[config.mk]
export PLATFORM = ihp-sg13g2
export DESIGN_NAME = mem_port_arbiter
export DESIGN_NICKNAME = d
export VERILOG_FILES = /design/src/rtl/mem_port_arbiter.sv
export SDC_FILE = /design/constraint.sdc
export NUM_CORES = 1
export LEC_CHECK = 0
export BUFFER_PORTS_ARGS = -buffer_cell sg13g2_buf_2
export CAP_MARGIN = 20
export CELL_PAD_IN_SITES_DETAIL_PLACEMENT = 2
export CELL_PAD_IN_SITES_GLOBAL_PLACEMENT = 2
export CORE_MARGIN = 24
export CORE_UTILIZATION = 17
export CTS_CLUSTER_DIAMETER = 30
export DETAILED_ROUTE_END_ITERATION = 10
export PLACE_DENSITY = 0.94
export SLEW_MARGIN = 20
export SYNTH_ARGS = -nofsm -noshare
export SYNTH_HDL_FRONTEND = slang
export SYNTH_SLANG_ARGS = --single-unit
export TNS_END_PERCENT = 50
[constraint.sdc]
create_clock -name clk -period 2.3 [get_ports clk]
set_clock_uncertainty 0.15 [all_clocks]
set_input_delay 0.345 -clock clk [delete_from_list [all_inputs] [get_ports clk]]
set_output_delay 0.345 -clock clk [all_outputs]
set_load 0.01 [all_outputs]
[src/rtl/mem_port_arbiter.sv]
`default_nettype none
// ============================================================================
// Module      : mem_port_arbiter
// Description : Shares one single-port memory between the instruction-fetch
//               requester (IF) and the load/store requester (D). One
//               transaction is granted at a time: D wins over IF, except
//               when IF has been denied STARVE_LIMIT consecutive cycles.
//               Read data (or a store ack) is returned to the owner of the
//               outstanding access exactly MEM_LATENCY cycles after issue.
//               A new access may issue in the response cycle, so the port
//               sustains one transaction every MEM_LATENCY cycles.
//
// Parameters  : AWIDTH       address width
//               DWIDTH       data width
//               MEM_LATENCY  issue-to-data cycles (1..4)
//               STARVE_LIMIT denied cycles before IF is forced (1..15)
//
// Ports       : clk, rst                  clock, synchronous active-high reset
//               if_req_i/if_addr_i        fetch request and address
//               if_gnt_o                  fetch accepted this cycle
//               if_rvalid_o/if_rdata_o    fetch response (one-cycle pulse)
//               d_req_i/d_we_i/d_addr_i   data request, store flag, address
//               d_wdata_i/d_size_i        store data, size encoding
//               d_gnt_o                   data request accepted this cycle
//               d_rvalid_o/d_rdata_o      load data / store ack (rdata 0)
//               mem_*_o                   memory command (0 when no grant)
//               mem_data_i                memory read data
//               busy_o                    a transaction is outstanding
//
// Option      : `define ARB_PERF_CNT_EN adds if_stall_cnt_o, d_stall_cnt_o
//               and xact_cnt_o (32-bit, wrapping, cleared by rst).
//
// Revision    : 1.0  initial release
// ============================================================================
module mem_port_arbiter #(
  parameter int AWIDTH       = 32,
  parameter int DWIDTH       = 32,
  parameter int MEM_LATENCY  = 1,
  parameter int STARVE_LIMIT = 4
) (
  input  logic              clk,
  input  logic              rst,
  input  logic              if_req_i,
  input  logic [AWIDTH-1:0] if_addr_i,
  output logic              if_gnt_o,
  output logic              if_rvalid_o,
  output logic [DWIDTH-1:0] if_rdata_o,
  input  logic              d_req_i,
  input  logic              d_we_i,
  input  logic [AWIDTH-1:0] d_addr_i,
  input  logic [DWIDTH-1:0] d_wdata_i,
  input  logic [2:0]        d_size_i,
  output logic              d_gnt_o,
  output logic              d_rvalid_o,
  output logic [DWIDTH-1:0] d_rdata_o,
  output logic [AWIDTH-1:0] mem_addr_o,
  output logic [DWIDTH-1:0] mem_data_o,
  output logic [2:0]        mem_size_o,
  output logic              mem_read_en_o,
  output logic              mem_write_en_o,
  input  logic [DWIDTH-1:0] mem_data_i,
  output logic              busy_o
`ifdef ARB_PERF_CNT_EN
  ,
  output logic [31:0]       if_stall_cnt_o,
  output logic [31:0]       d_stall_cnt_o,
  output logic [31:0]       xact_cnt_o
`endif
);

  typedef enum logic [0:0] {
    IDLE = 1'b0,
    BUSY = 1'b1
  } state_t;

  localparam logic [2:0] LATENCY_C   = 3'(MEM_LATENCY);
  localparam logic [3:0] STARVE_C    = 4'(STARVE_LIMIT);
  localparam logic       OWNER_IF    = 1'b0;
  localparam logic       OWNER_D     = 1'b1;
  localparam logic [2:0] SIZE_WORD_C = 3'b010;

  state_t      state, state_nx;
  logic [2:0]  cnt, cnt_nx;
  logic        owner, owner_nx;
  logic        is_write, is_write_nx;
  logic [3:0]  starve, starve_nx;

  logic        can_issue;
  logic        gnt_if;
  logic        gnt_d;
  logic        resp;

  // --------------------------------------------------------------------------
  // Grant selection and response detection
  // --------------------------------------------------------------------------
  always_comb begin
    gnt_if    = 1'b0;
    gnt_d     = 1'b0;
    // The response cycle of the outstanding access is also an issue slot.
    can_issue = (state == IDLE) || (cnt == 3'd1);
    if (!rst && can_issue) begin
      if (if_req_i && (!d_req_i || (starve == STARVE_C))) begin
        gnt_if = 1'b1;
      end else if (d_req_i) begin
        gnt_d = 1'b1;
      end
    end
    resp = !rst && (state == BUSY) && (cnt == 3'd1);
  end

  // --------------------------------------------------------------------------
  // Outputs
  // --------------------------------------------------------------------------
  always_comb begin
    if_gnt_o       = gnt_if;
    d_gnt_o        = gnt_d;
    if_rvalid_o    = 1'b0;
    if_rdata_o     = '0;
    d_rvalid_o     = 1'b0;
    d_rdata_o      = '0;
    mem_addr_o     = '0;
    mem_data_o     = '0;
    mem_size_o     = 3'b000;
    mem_read_en_o  = 1'b0;
    mem_write_en_o = 1'b0;
    // Forced low while rst is high so a pending state never leaks out.
    busy_o         = !rst && (state == BUSY);

    if (resp) begin
      if (owner == OWNER_IF) begin
        if_rvalid_o = 1'b1;
        if_rdata_o  = mem_data_i;
      end else begin
        d_rvalid_o  = 1'b1;
        // A store is acknowledged with zero data.
        d_rdata_o   = is_write ? '0 : mem_data_i;
      end
    end

    if (gnt_if) begin
      mem_addr_o    = if_addr_i;
      mem_size_o    = SIZE_WORD_C;
      mem_read_en_o = 1'b1;
    end else if (gnt_d) begin
      mem_addr_o     = d_addr_i;
      mem_data_o     = d_wdata_i;
      mem_size_o     = d_size_i;
      mem_read_en_o  = !d_we_i;
      mem_write_en_o = d_we_i;
    end
  end

  // --------------------------------------------------------------------------
  // Next-state logic
  // --------------------------------------------------------------------------
  always_comb begin
    state_nx    = state;
    cnt_nx      = cnt;
    owner_nx    = owner;
    is_write_nx = is_write;
    starve_nx   = 4'd0;

    if (rst) begin
      state_nx    = IDLE;
      cnt_nx      = 3'd0;
      owner_nx    = OWNER_IF;
      is_write_nx = 1'b0;
    end else begin
      if (gnt_if || gnt_d) begin
        state_nx    = BUSY;
        cnt_nx      = LATENCY_C;
        owner_nx    = gnt_d ? OWNER_D : OWNER_IF;
        is_write_nx = gnt_d && d_we_i;
      end else if (state == BUSY) begin
        if (cnt > 3'd1) begin
          cnt_nx = cnt - 3'd1;
        end else begin
          state_nx = IDLE;
          cnt_nx   = 3'd0;
        end
      end

      // Counts denied cycles of a live fetch request; any gap or grant clears.
      if (if_req_i && !gnt_if) begin
        starve_nx = (starve >= STARVE_C) ? STARVE_C : starve + 4'd1;
      end
    end
  end

  always_ff @(posedge clk) begin
    state    <= state_nx;
    cnt      <= cnt_nx;
    owner    <= owner_nx;
    is_write <= is_write_nx;
    starve   <= starve_nx;
  end

`ifdef ARB_PERF_CNT_EN
  // --------------------------------------------------------------------------
  // Performance counters (free-running, wrap at 2^32)
  // --------------------------------------------------------------------------
  always_ff @(posedge clk) begin
    if (rst) begin
      if_stall_cnt_o <= 32'd0;
      d_stall_cnt_o  <= 32'd0;
      xact_cnt_o     <= 32'd0;
    end else begin
      if (if_req_i && !gnt_if) begin
        if_stall_cnt_o <= if_stall_cnt_o + 32'd1;
      end
      if (d_req_i && !gnt_d) begin
        d_stall_cnt_o <= d_stall_cnt_o + 32'd1;
      end
      if (gnt_if || gnt_d) begin
        xact_cnt_o <= xact_cnt_o + 32'd1;
      end
    end
  end
`endif

endmodule
`default_nettype wire

== Word level (Yosys, flattened, before mapping) ==
Index checks and enable logic that the tools add are counted.
W data, S select, Z words.

* $add $sub $neg: 2
* $lt $le $gt $ge: 2
* Eq/ne operators: 2
* Multiplexer cells: 32
* Bitwise gates (word level): 2
* Reductions and logical operators: 17

{| class="wikitable"
|+ Operator list
! operator !! count
|-
| $mux W32 || 9
|-
| $mux W1 || 19
|-
| $mux W3 || 4
|-
| $logic_and A1 B1 Y1 || 6
|-
| $add A4 B1 Y4 const B || 1
|-
| $eq A4 B3 Y1 const B || 1
|-
| $ge A4 B3 Y1 const B || 1
|-
| $logic_not A1 Y1 || 4
|-
| $reduce_or A2 Y1 || 2
|-
| $eq A3 B1 Y1 const B || 1
|-
| $gt A3 B1 Y1 const B || 1
|-
| $logic_or A1 B1 Y1 || 3
|-
| $reduce_or A3 Y1 || 1
|-
| $sub A3 B1 Y3 const B || 1
|-
| $not A1 Y1 || 2
|-
| $reduce_bool A2 Y1 || 1
|}

* Register bits after elaboration: 10
* Bits of input ports: 136
* Output and inout port bits: 138
* Word-level logic and storage cells: 64

== Depth between registers and ports, before layout ==
Gate-level depths: netlist (run 1).

* Depth after elaboration: 9
* Depth in mapped cells: 8
* Mapped depth without buffers: 6

== Worst setup path before layout (run 1) ==
No wires, ideal clock.

* Path type: input-to-output
* Start point: input port rst
* End point: output port mem_data_o[23]
* Arrival time: 1098 ps
* Data required time: 1805 ps
* Setup slack: 707 ps
* Cell stages on the path: 8
* Path buffers: 4
* Cell sequence: buf_4 -> nand2b_1 -> o21ai_1 -> buf_2 -> and3_1 -> buf_8 -> buf_8 -> and2_1

* Longest elaborated chain between the ends: 5
* Elaborated cells between the ends (all ways): 6
* Those cells by class: 4 x mux; 2 x reduce/logical

{| class="wikitable"
|+ RTL lines
! element !! RTL line !! RTL
|-
| from (decl) || 42 || <nowiki>input logic rst,</nowiki>
|-
| $logic_not A1 Y1 || 101 || <nowiki>if (!rst && can_issue) begin</nowiki>
|-
| $logic_and A1 B1 Y1 || 101 ||
|-
| $mux W1 || 101 ||
|-
| net d_gnt_o || 53 || <nowiki>output logic d_gnt_o,</nowiki>
|-
| $mux W32 || 144 || <nowiki>end else if (gnt_d) begin</nowiki>
|-
| $mux W32 || 140 || <nowiki>if (gnt_if) begin</nowiki>
|-
| to (decl) || 57 || <nowiki>output logic [DWIDTH-1:0] mem_data_o,</nowiki>
|}

The timed path passes the listed nets, and every way through them passes these cells.

== Worst setup path in the final report (run 1) ==
* Start point: input port rst
* End point: output port mem_addr_o[4]

* Longest elaborated chain between the ends: 5
* Elaborated cells between the ends (all ways): 6
* Those cells by class: 4 x mux; 2 x reduce/logical

{| class="wikitable"
|+ RTL lines
! element !! RTL line !! RTL
|-
| $logic_not A1 Y1 (*) || 101 ||
|-
| $logic_and A1 B1 Y1 (*) || 101 ||
|-
| $mux W1 || 101 ||
|-
| $mux W32 || 144 ||
|-
| $mux W32 (*) || 140 ||
|-
| to (decl) || 56 || <nowiki>output logic [AWIDTH-1:0] mem_addr_o,</nowiki>
|}

Every way passes the cells marked *; elsewhere a longest branch is shown, timed or not.

==> results.md, run 1 <==
* Status: finished clean
* Largest net degree at the start of global routing at 9
* Worst-path clk slew at 0.03 ns
* Worst slew pin tran at 0.340 ns
* Synthesized instance count at 304
* DRC Markers at 0
* Number of global-route vias before repair at 3383
* Final Hold Viols at 0
* Routed WL per cell at 35.9 um
* R2R depth at 5
* Die Ht at 189 um
* Fmax at 470 MHz
* Number of synthesized register bits at 10
* Core footprint at 19100 um^2
* Die ar. at 35600 um^2
* Antenna cells at 0
* # Max-Cap Violations at 0
* Site Rows at 36
* CTS resizes at 0
* Register-to-register setup slack at 0.83 ns
* Remaining antenna violation count at 0
* Cells along the critical path: buf_2, nand2b_1, o21ai_1, buf_2, buf_1, buf_1, nand3_1, o21ai_1, buf_2
* Share of the synthesized area in the top cell type at 27.3%
* Post-synth cell types at 26
* First-pass GRT wire length at 29800 um
* Routed wire length at 21500 um
* 1st-iter DRT viols at 213
* Max-fanout violation count at 0
* Crit path buffers/inverters at 5
* Post-DR vias/cell at 5.22
* Commonest cells post-synth: 101 x and2_1, 39 x o21ai_1, 33 x nand4_1, 32 x nand3_1, 13 x buf_1
* Area Growth Syn to Fin at 74.7%
* Setup-failing EPs final at 0
* Worst setup EP type: output pin
* Crit path kind: input pin to output pin
* CTS root buf: buf_8
* Initial antenna violation count at 0
* Largest family of logic cells by synthesized area: simple AND/OR/NAND/NOR gates
* Layout cell share with drive strength beyond 1 at 47.0%
* Top cell type by total area after synthesis: and2_1
* Crit-path max cell delay at 0.20 ns
* Startpoint types: input pin
* Finished Core Util at 30.8%
* Hold slack at 0.161 ns
* Sum Neg Setup Slack at 0 ns
* Total number of vias at 3129
* IO Port Bufs at 273
* Most common cell in the netlist: and2_1
* Max clock buf depth at 2
* Rel. slew slack at 86.5%
* Min Tclk post-route at 2.13 ns
* Simple-gate area share of the yosys netlist at 55.1%
* Worst EP required at 1.80 ns
* Hold wc startpoint: cnt[2]$_SDFFE_PP0P_
* Register area share after synthesis at 14.6%
* RePlAce Congestion at 0.662
* CP delay by family, top: buffers and inverters
* DIE WIDTH at 189 um
* Avg Cell Area, Syn at 11.1 um^2
* Pleak at 842 nW
* CTS Buf Count at 3
* CP max-delay cell: buf_1
* Setup crit start: rst
* DR pass1 iterations at 4
* Multiplexer share of the synthesized area at 0.540%
* # Taps at 0
* Synth top area cells: and2_1 27%, dfrbpq_1 15%, nand4_1 11%, o21ai_1 11%, nand3_1 8.6%
* Hold Path Cell Cnt at 2
* Compound-Gate Fraction of Synth Area at 14.3%
* Reg2reg start: starve[0]$_SDFF_PP0_
* Synth warn at 1
* Synthesized cell area at 3360 um^2
* Worst Path Max Fanout at 8
* Grt total ovfl at 0
* Post-CTS Hold Buffers at 0
* Ports at 274
* DP HPWL at 19700 um
* Hold Path Class: flip-flop to flip-flop
* Setup Buffers After CTS at 0
* CTS tree: done
* Xor and xnor area share after synthesis at 0.432%
* Power Dens Cells at 124 nW/um^2
* RSZ-0062 raised after global routing: false
* RR Endpoint: owner$_SDFFE_PP0P_
* CTS sink cnt at 10
* Insertion delay to the later sink of the worst-skew pair at 0.13 ns
* Fin crit share at 92.6%
* Worst EP arrival at 1.63 ns
* Primary FF master, synth: dfrbpq_1
* Nets@finish at 738
* Total GRT Usage at 7.72%
* Final Max Tran Viols at 0
* H-tree levels at 1
* Starting Density at 17.6%
* Worst Hold Endpoint: cnt[2]$_SDFFE_PP0P_
* Most common cell on crit path: buf_2
* Worst VDD drop at 0.00211 V
==> tightest hold or removal path, cell delays in order (launching register included) <==
cell,delay (ns)
dfrbpq_1,0.20
o21ai_1,0.05
a21oi_1,0.03
==> through the flow <==
step / instances / setup WS (ns) / instance area, um^2 / total power, mW
global route: 600 / 0.0214 / 5870 / 0.773
finish: 600 / 0.170 / 5870 / 0.731
detailed placement: 597 / 0.174 / 5800 / 0.588
floorplan: 313 / 0.707 / 3430 / 0.411
CTS: 600 / 0.170 / 5870 / 0.734
global placement: 597 / 0.293 / 5800 / 0.572
==> layout by cell type, fill, tap and decap left out <==
| cell type | synthesis | final |
|---|---|---|
| a21o_1 | 1 | 1 |
| a21oi_1 | 7 | 7 |
| a221oi_1 | 2 | 2 |
| a22oi_1 | 2 | 2 |
| and2_1 | 101 | 101 |
| and3_1 | 1 | 1 |
| buf_1 | 13 | 44 |
| buf_2 | 12 | 277 |
| buf_8 | 9 | 3 |
| dfrbpq_1 | 10 | 10 |
| inv_1 | 6 | 6 |
| mux2_1 | 1 | 1 |
| nand2_1 | 9 | 9 |
| nand2b_1 | 7 | 7 |
| nand3_1 | 32 | 32 |
| nand4_1 | 33 | 33 |
| nor2_1 | 5 | 5 |
| nor4_2 | 2 | 2 |
| o21ai_1 | 39 | 39 |
| or2_1 | 4 | 4 |
| or3_1 | 1 | 1 |
| or4_1 | 1 | 1 |
| tiehi | 1 | 10 |
| tielo | 1 | 1 |
| xor2_1 | 1 | 1 |
==> registers in the layout, indices dropped and copies added (netlist names) <==
name      count
is_write      1
state         1
owner         1
cnt           3
starve        4
==> cell type report <==
class | instances | area (um^2)
tie cells | 11 | 79.8
repair buffers | 321 | 2830
clock buffers | 3 | 70.8
inverters | 6 | 32.7
fillers | 1462 | 13200
multi-input cells | 249 | 2360
flip-flops and latches | 10 | 490
==> how the worst max path moves through the flow <==
stage	endpoint	cells past startpoint	slack, ns
CTS	mem_addr_o[7]	7	0.17
detailed placement	mem_addr_o[4]	9	0.17
finish	mem_addr_o[4]	9	0.17
global route	mem_addr_o[7]	7	0.02
global placement	mem_addr_o[4]	9	0.29
floorplan	mem_data_o[23]	8	0.71
==> cells by family (layout without fill, tap and decap cells) <==
logic type      after synthesis  after routing
xor+xnor                      1              1
mux                           1              1
simple gates                196            196
compound gates               51             51
other cells                   2             11
flops                        10             10
buf+inv                      43            330
==> layer usage <==
layer	global-route usage, %	vias up	wire, um
Metal1	-	1627	-
Metal2	17.2	1469	9950
Metal3	13.9	33	11400
Metal4	0	0	217
Metal5	0	-	0
==> where the power goes <==
group | internal (mW) | switching (mW) | total, mW
sequential | 0.244 | 0.00503 | 0.249
combinational | 0.155 | 0.183 | 0.339
clock | 0.0959 | 0.0458 | 0.143
total | 0.496 | 0.234 | 0.731
No activity file was read; power rests on OpenSTA's default activity.
==> inputs of run 2 (changes only) <==
--- a/config.mk
+++ b/config.mk
@@ -6,4 +6,5 @@
 export NUM_CORES = 1
 export LEC_CHECK = 0
+export ABC_CLOCK_PERIOD_IN_PS = 2300
 export BUFFER_PORTS_ARGS = -buffer_cell sg13g2_buf_2
 export CAP_MARGIN = 20
@@ -14,4 +15,5 @@
 export CTS_CLUSTER_DIAMETER = 30
 export DETAILED_ROUTE_END_ITERATION = 10
+export GPL_ROUTABILITY_DRIVEN = 0
 export PLACE_DENSITY = 0.94
 export SLEW_MARGIN = 20
==> constraint.sdc (replaced) <==
create_clock -name clk -period 2.3 [get_ports clk]
set_clock_uncertainty 0.15 [all_clocks]
set_input_delay 0.115 -clock clk [delete_from_list [all_inputs] [get_ports clk]]
set_output_delay 0.115 -clock clk [all_outputs]
set_load 0.01 [all_outputs]
==> results.md, run 2 (same netlist as run 1, synthesis figures left out) <==
* Most common cell after layout, fill and taps aside: buf_2 (unchanged)
* Worst-path clk slew at 0.03 ns (about the same)
* Sum Neg Setup Slack at 0 ns (unchanged)
* Flop pwr share at 34.2% (was 34.1%)
* Final Hold Viols at 0 (unchanged)
* Worst Path Max Fanout at 8 (unchanged)
* CTS resizes at 0 (unchanged)
* Pleak at 840 nW (was 842 nW)
* Reg area at 490 um^2 (unchanged)
* Rel. slew slack at 83.1% (was 86.5%)
* Starting Density at 17.6% (unchanged)
* Area Growth Syn to Fin at 74.0% (was 74.7%)
* Fin crit share at 88.0% (was 92.6%)
* Site Rows at 36 (unchanged)
* Largest net degree at the start of global routing at 9 (unchanged)
* Worst slew pin tran at 0.424 ns (was 0.340 ns)
* # Taps at 0 (unchanged)
* CTS tree: done (unchanged)
* DR pass1 iterations at 4 (unchanged)
* RR Endpoint: is_write$_SDFFE_PP0P_ (was owner$_SDFFE_PP0P_)
* NetSw at 0.234 mW (about the same)
* Insertion delay to the later sink of the worst-skew pair at 0.12 ns (was 0.13 ns)
* DIE WIDTH at 189 um (unchanged)
* DP HPWL at 20000 um (was 19700 um)
* Hold Path Class: input pin to flip-flop (was flip-flop to flip-flop)
* 1st-iter DRT viols at 156 (was 213)
* Max clock buf depth at 2 (unchanged)
* Worst VDD drop at 0.00229 V (was 0.00211 V)
* Status: finished clean (unchanged)
* Total GRT Usage at 7.93% (was 7.72%)
* Fmax at 494 MHz (was 470 MHz)
* Most frequent cells in the layout: 273 x buf_2, 101 x and2_1, 46 x buf_1 (was 277 x buf_2, 101 x and2_1, 44 x buf_1)
* Power Dens Cells at 125 nW/um^2 (was 124 nW/um^2)
* Post-DR vias/cell at 5.37 (was 5.22)
* Top flop regs: starve: 4 flops, cnt: 3 flops (unchanged)
* Routed WL per cell at 36.6 um (was 35.9 um)
* Area of the multi-input gates at 2360 um^2 (unchanged)
* Ports at 274 (unchanged)
* Nets@finish at 736 (was 738)
* Cells along the critical path: or2_1, o21ai_1, buf_1, buf_1, buf_1, buf_1, nand4_1, o21ai_1, buf_2 (was buf_2, nand2b_1, o21ai_1, buf_2, buf_1, buf_1, nand3_1, o21ai_1, buf_2)
* Die ar. at 35600 um^2 (unchanged)
* Final Max Tran Viols at 0 (unchanged)
* Reg2reg start: cnt[1]$_SDFFE_PP0P_ (was starve[0]$_SDFF_PP0_)
* Final Power at 0.729 mW (was 0.731 mW)
* Grt total ovfl at 0 (unchanged)
* Combinational share of power at 46.4% (about the same)
* Number of fill cells in the layout at 1484 (was 1462)
* Number of global-route vias before repair at 3466 (was 3383)
* Int Pwr at 0.494 mW (was 0.496 mW)
* Hold wc startpoint: d_we_i (was cnt[2]$_SDFFE_PP0P_)
* Setup Buffers After CTS at 0 (unchanged)
* # Max-Cap Violations at 0 (unchanged)
* Most common cell on crit path: buf_1 (was buf_2)
* Worst EP required at 2.04 ns (was 1.80 ns)
* Hold slack at 0.0549 ns (was 0.161 ns)
* H-tree levels at 1 (unchanged)
* IO Port Bufs at 273 (unchanged)
* Largest register FFs at 4 (unchanged)
* Worst setup EP type: output pin (unchanged)
* Crit-path max cell delay at 0.23 ns (was 0.20 ns)
* Core footprint at 19100 um^2 (unchanged)
* Register-to-register setup slack at 0.99 ns (was 0.83 ns)
* CTS sink cnt at 10 (unchanged)
* Worst EP arrival at 1.76 ns (was 1.63 ns)
* Sw Share at 32.1% (was 32.0%)
* Initial antenna violation count at 0 (unchanged)
* Layout cell share with drive strength beyond 1 at 46.5% (was 47.0%)
* Biggest register: starve (unchanged)
* Startpoint types: flip-flop (was input pin)
* Remaining antenna violation count at 0 (unchanged)
* DRC Markers at 0 (unchanged)
* Post-CTS Hold Buffers at 0 (unchanged)
* Routed wire length at 21900 um (was 21500 um)
* CP max-delay cell: o21ai_1 (was buf_1)
* Crit path kind: flip-flop to output pin (was input pin to output pin)
* Clock Power Share at 19.4% (was 19.5%)
* Setup-failing EPs final at 0 (unchanged)
* R2R depth at 4 (was 5)
* Max-fanout violation count at 0 (unchanged)
* RSZ-0062 raised after global routing: false (unchanged)
* CTS root buf: buf_8 (unchanged)
* Total number of vias at 3211 (was 3129)
* CTS Buf Count at 3 (unchanged)
* First-pass GRT wire length at 30700 um (was 29800 um)
* Hold Path Cell Cnt at 2 (unchanged)
* Die Ht at 189 um (unchanged)
* Antenna cells at 0 (unchanged)
* Worst Hold Endpoint: is_write$_SDFFE_PP0P_ (was cnt[2]$_SDFFE_PP0P_)
* Min Tclk post-route at 2.02 ns (was 2.13 ns)
-- run 2: cell types whose count changed in the layout (fill, tap and decap cells not counted), sizes merged --
cell and change:
buf -2
-- run 2: worst max path at each step --
stage	slack, ns	from	endpoint
final	0.28	cnt[1]$_SDFFE_PP0P_	mem_addr_o[5]
after detailed placement	0.44	cnt[0]$_SDFFE_PP0P_	mem_addr_o[8]
after global routing	0.06	cnt[0]$_SDFFE_PP0P_	mem_addr_o[5]
after CTS	0.29	cnt[0]$_SDFFE_PP0P_	mem_addr_o[8]
after floorplan	1.05	cnt[0]$_SDFFE_PP0P_	d_rdata_o[10]
after global placement	0.54	cnt[1]$_SDFFE_PP0P_	mem_addr_o[5]
-- run 2: area by class of cell --
class                   count  share of cell area, %
multi-input cells         249                   40.4
tie cells                  11                   1.37
inverters                   6                  0.558
repair buffers            319                   48.1
flip-flops and latches     10                   8.38
clock buffers               3                   1.21
-- run 2: per-stage QoR --
step           util [%]  cells  instance area [um^2]  worst slack (ns)
6_report           30.7    598                  5850             0.276
4_1_cts            30.7    598                  5850             0.287
3_3_place_gp       30.3    595                  5780             0.537
2_1_floorplan         -    313                  3430              1.05
5_1_grt            30.7    598                  5850            0.0643
3_5_place_dp       30.3    595                  5780             0.445
-- run 2: metal layers --
layer,GRT usage [%],vias up,wire length [um]
Metal4,0,0,331
Metal5,0,-,0
Metal2,17.7,1527,9890
Metal3,14.3,58,11700
Metal1,-,1626,-
-- run 2: worst max-delay path: cells and delay by family (launching register included) --
family,cells,cell delay [ns]
flops,1,0.21
simple gates,2,0.33
buf+inv,5,0.79
compound gates,2,0.30
-- run 2: power by group through the flow --
stage	Combinational (mW)	Sequential (mW)	Clock (mW)
after floorplan	0.162	0.249	0
after global placement	0.319	0.251	0
after detailed placement	0.337	0.251	0
after CTS	0.339	0.250	0.143
after global routing	0.371	0.251	0.150
final	0.338	0.250	0.142
==> inputs of run 3 (changes only) <==
- ABC_AREA: default -> 1
- CORE_UTILIZATION: 17 -> 15
==> results.md, run 3 <==
* Largest register FFs at 4 (unchanged)
* Clock Power Share at 21.0% (was 19.4%)
* Grt total ovfl at 0 (unchanged)
* Fmax at 480 MHz (was 494 MHz)
* DRC Markers at 0 (unchanged)
* Worst-path clk slew at 0.02 ns (was 0.03 ns)
* Sum Neg Setup Slack at 0 ns (unchanged)
* Number of global-route vias before repair at 3015 (was 3466)
* Synth warn at 1 (unchanged)
* Synth top area cells: nor2_1 17%, dfrbpq_1 16%, inv_1 13%, nor2b_2 13%, o21ai_1 10% (was and2_1 27%, dfrbpq_1 15%, nand4_1 11%, o21ai_1 11%, nand3_1 8.6%)
* Worst slew pin tran at 0.240 ns (was 0.424 ns)
* Top cell type by total area after synthesis: nor2_1 (was and2_1)
* Worst Path Max Fanout at 8 (unchanged)
* Metal4 WL at 223 um (was 331 um)
* # Max-Cap Violations at 0 (unchanged)
* CTS sink cnt at 10 (unchanged)
* Number of synthesized register bits at 10 (unchanged)
* Site Rows at 36 (unchanged)
* Startpoint types: input pin (was flip-flop)
* Avg Cell Area, Syn at 9.67 um^2 (was 11.1 um^2)
* Register area share after synthesis at 16.2% (was 14.6%)
* Antenna cells at 0 (unchanged)
* Primary FF master, synth: dfrbpq_1 (unchanged)
* Core footprint at 19300 um^2 (was 19100 um^2)
* Synthesized cell area at 3020 um^2 (was 3360 um^2)
* Top flop regs: starve: 4 flops, cnt: 3 flops (unchanged)
* Routed wire length at 20000 um (was 21900 um)
* Die ar. at 36000 um^2 (was 35600 um^2)
* Worst setup EP type: output pin (unchanged)
* Metal2 WL at 10700 um (was 9890 um)
* Setup-failing EPs final at 0 (unchanged)
* Layout cell share with drive strength beyond 1 at 53.0% (was 46.5%)
* CTS root buf: buf_8 (unchanged)
* Fin crit share at 90.5% (was 88.0%)
* Ports at 274 (unchanged)
* Worst EP arrival at 1.82 ns (was 1.76 ns)
* 1st-iter DRT viols at 119 (was 156)
* DIE WIDTH at 190 um (was 189 um)
* Rel. slew slack at 90.4% (was 83.1%)
* Flop pwr share at 38.1% (was 34.2%)
* Max-fanout violation count at 0 (unchanged)
* Commonest cells post-synth: 73 x inv_1, 72 x nor2_1, 41 x nand2_1, 34 x o21ai_1, 30 x nor2b_2 (was 101 x and2_1, 39 x o21ai_1, 33 x nand4_1, 32 x nand3_1, 13 x buf_1)
* Status: finished clean (unchanged)
* Max clock buf depth at 2 (unchanged)
* Hold Path Class: input pin to flip-flop (unchanged)
* Starting Density at 15.6% (was 17.6%)
* Crit path kind: input pin to output pin (was flip-flop to output pin)
* Share of the synthesized area in the top cell type at 17.3% (was 27.3%)
* Die Ht at 190 um (was 189 um)
* Most common cell in the netlist: inv_1 (was and2_1)
* Placed insts at 600 (was 595)
* Final instance area at 5540 um^2 (was 5850 um^2)
* Routed WL per cell at 33.1 um (was 36.6 um)
* Insertion delay to the later sink of the worst-skew pair at 0.12 ns (about the same)
* RSZ-0062 raised after global routing: false (unchanged)
* Power Dens Cells at 117 nW/um^2 (was 125 nW/um^2)
* Synthesized instance count at 312 (was 304)
* Min Tclk post-route at 2.08 ns (was 2.02 ns)
* CTS Buf Count at 3 (unchanged)
* Post-synth cell types at 23 (was 26)
* Most frequent cells in the layout: 275 x buf_2, 73 x inv_1, 72 x nor2_1 (was 273 x buf_2, 101 x and2_1, 46 x buf_1)
* Most common cell after layout, fill and taps aside: buf_2 (unchanged)
* First-pass GRT wire length at 27200 um (was 30700 um)
* Largest net degree at the start of global routing at 9 (unchanged)
* Remaining antenna violation count at 0 (unchanged)
* Post-place setup slack at 0.601 ns (was 0.445 ns)
* Combinational share of power at 40.9% (was 46.4%)
* Final Hold Viols at 0 (unchanged)
* Final std cells w/o fill at 604 (was 598)
* # Taps at 0 (unchanged)
* IO Port Bufs at 273 (unchanged)
* Area Growth Syn to Fin at 83.8% (was 74.0%)
* Post-DR vias/cell at 4.53 (was 5.37)
* Final Power at 0.650 mW (was 0.729 mW)
* Sw Share at 26.3% (was 32.1%)
* Worst VDD drop at 0.00178 V (was 0.00229 V)
* Metal3 wire length at 9030 um (was 11700 um)
* Cell Area, Placed at 5460 um^2 (was 5780 um^2)
* CTS resizes at 0 (unchanged)
* Final Max Tran Viols at 0 (unchanged)
* Total GRT Usage at 7.05% (was 7.93%)
* DP HPWL at 18600 um (was 20000 um)
* Nets@finish at 742 (was 736)
* Pleak at 863 nW (was 840 nW)
* Worst EP required at 2.04 ns (about the same)
* Number of fill cells in the layout at 1549 (was 1484)
* H-tree levels at 1 (unchanged)
* NetSw at 0.171 mW (was 0.234 mW)
* Total number of vias at 2738 (was 3211)
* CTS tree: done (unchanged)
* DR pass1 iterations at 4 (unchanged)
* Initial antenna violation count at 0 (unchanged)
* Final worst slack at 0.218 ns (was 0.276 ns)
* Biggest register: starve (unchanged)
* Int Pwr at 0.478 mW (was 0.494 mW)
[run 3: cell types whose count changed after synthesis, moves of 6 or more]
cell / before / now
nor2b_1: 0 / 8
nor2b_2: 0 / 30
buf_1: 13 / 0
and2_1: 101 / 0
nand4_1: 33 / 0
nand3_1: 32 / 3
nand2_1: 9 / 41
nand2b_1: 7 / 1
nor2_1: 5 / 72
inv_1: 6 / 73
[run 3: final cells by class]
cell class	instances	area, um^2	area share (%)
flip-flops and latches	10	490	8.84
tie cells	11	79.8	1.44
inverters	76	430	7.76
repair buffers	297	2660	48.1
clock buffers	3	70.8	1.28
multi-input cells	207	1810	32.6
[run 3: critical path, stage by stage]
cell and delay (ns):
dlygate4sd3_1 0.37, buf_2 0.10, inv_1 0.07, nand2_1 0.07, nor2_2 0.10, nand2_2 0.08
nor2_2 0.17, buf_1 0.18, buf_2 0.14, buf_1 0.16, nand2_1 0.08, o21ai_1 0.06
buf_2 0.12
[run 3: stage by stage]
step | hold slack, ns | utilization [%]
2_1_floorplan | 0.0177 | -
3_3_place_gp | 0.109 | 28.3
3_5_place_dp | 0.117 | 28.3
4_1_cts | 0.0433 | 28.8
5_1_grt | 0.0515 | 28.8
6_report | 0.0447 | 28.8
[run 3: cell families (layout without fill, tap and decap cells)]
kind of cell | count (synthesis) | after routing | share of synthesized area, %
other cells | 2 | 11 | 0.481
compound gates | 41 | 41 | 12.8
buf+inv | 93 | 376 | 23.3
flops | 10 | 10 | 16.2
simple gates | 166 | 166 | 47.2
[run 3: layer usage]
| layer | GRT usage [%] | up-vias | share of wire, % |
|---|---|---|---|
| Metal5 | 0 | - | 0 |
| Metal4 | 0 | 0 | 1.1 |
| Metal3 | 11.2 | 27 | 45 |
| Metal2 | 17.7 | 1234 | 54 |
| Metal1 | - | 1477 | - |
[run 3: power groups by stage]
stage	clock network [mW]	logic, mW	registers (mW)
after detailed placement	0	0.265	0.249
after global placement	0	0.252	0.249
after floorplan	0	0.121	0.248
after global routing	0.145	0.290	0.248
after CTS	0.139	0.268	0.248
final	0.136	0.266	0.248
[run 3: what timing repair did]
item | 4_1_cts | 5_1_grt
setup buffers | 0 | 0
hold endpoints to repair | 2 | 0
hold buffers | 1 | 0
[run 3: path summary, 6_finish.rpt]
check | endpoint | cells after the start | slack [ns] | startpoint
min | is_write$_SDFFE_PP0P_ | 3 | 0.04 | d_we_i
max reg2reg | is_write$_SDFFE_PP0P_ | 9 | 0.99 | cnt[0]$_SDFFE_PP0P_
min reg2reg | starve[0]$_SDFF_PP0_ | 1 | 0.13 | starve[0]$_SDFF_PP0_
max | mem_addr_o[9] | 13 | 0.22 | rst
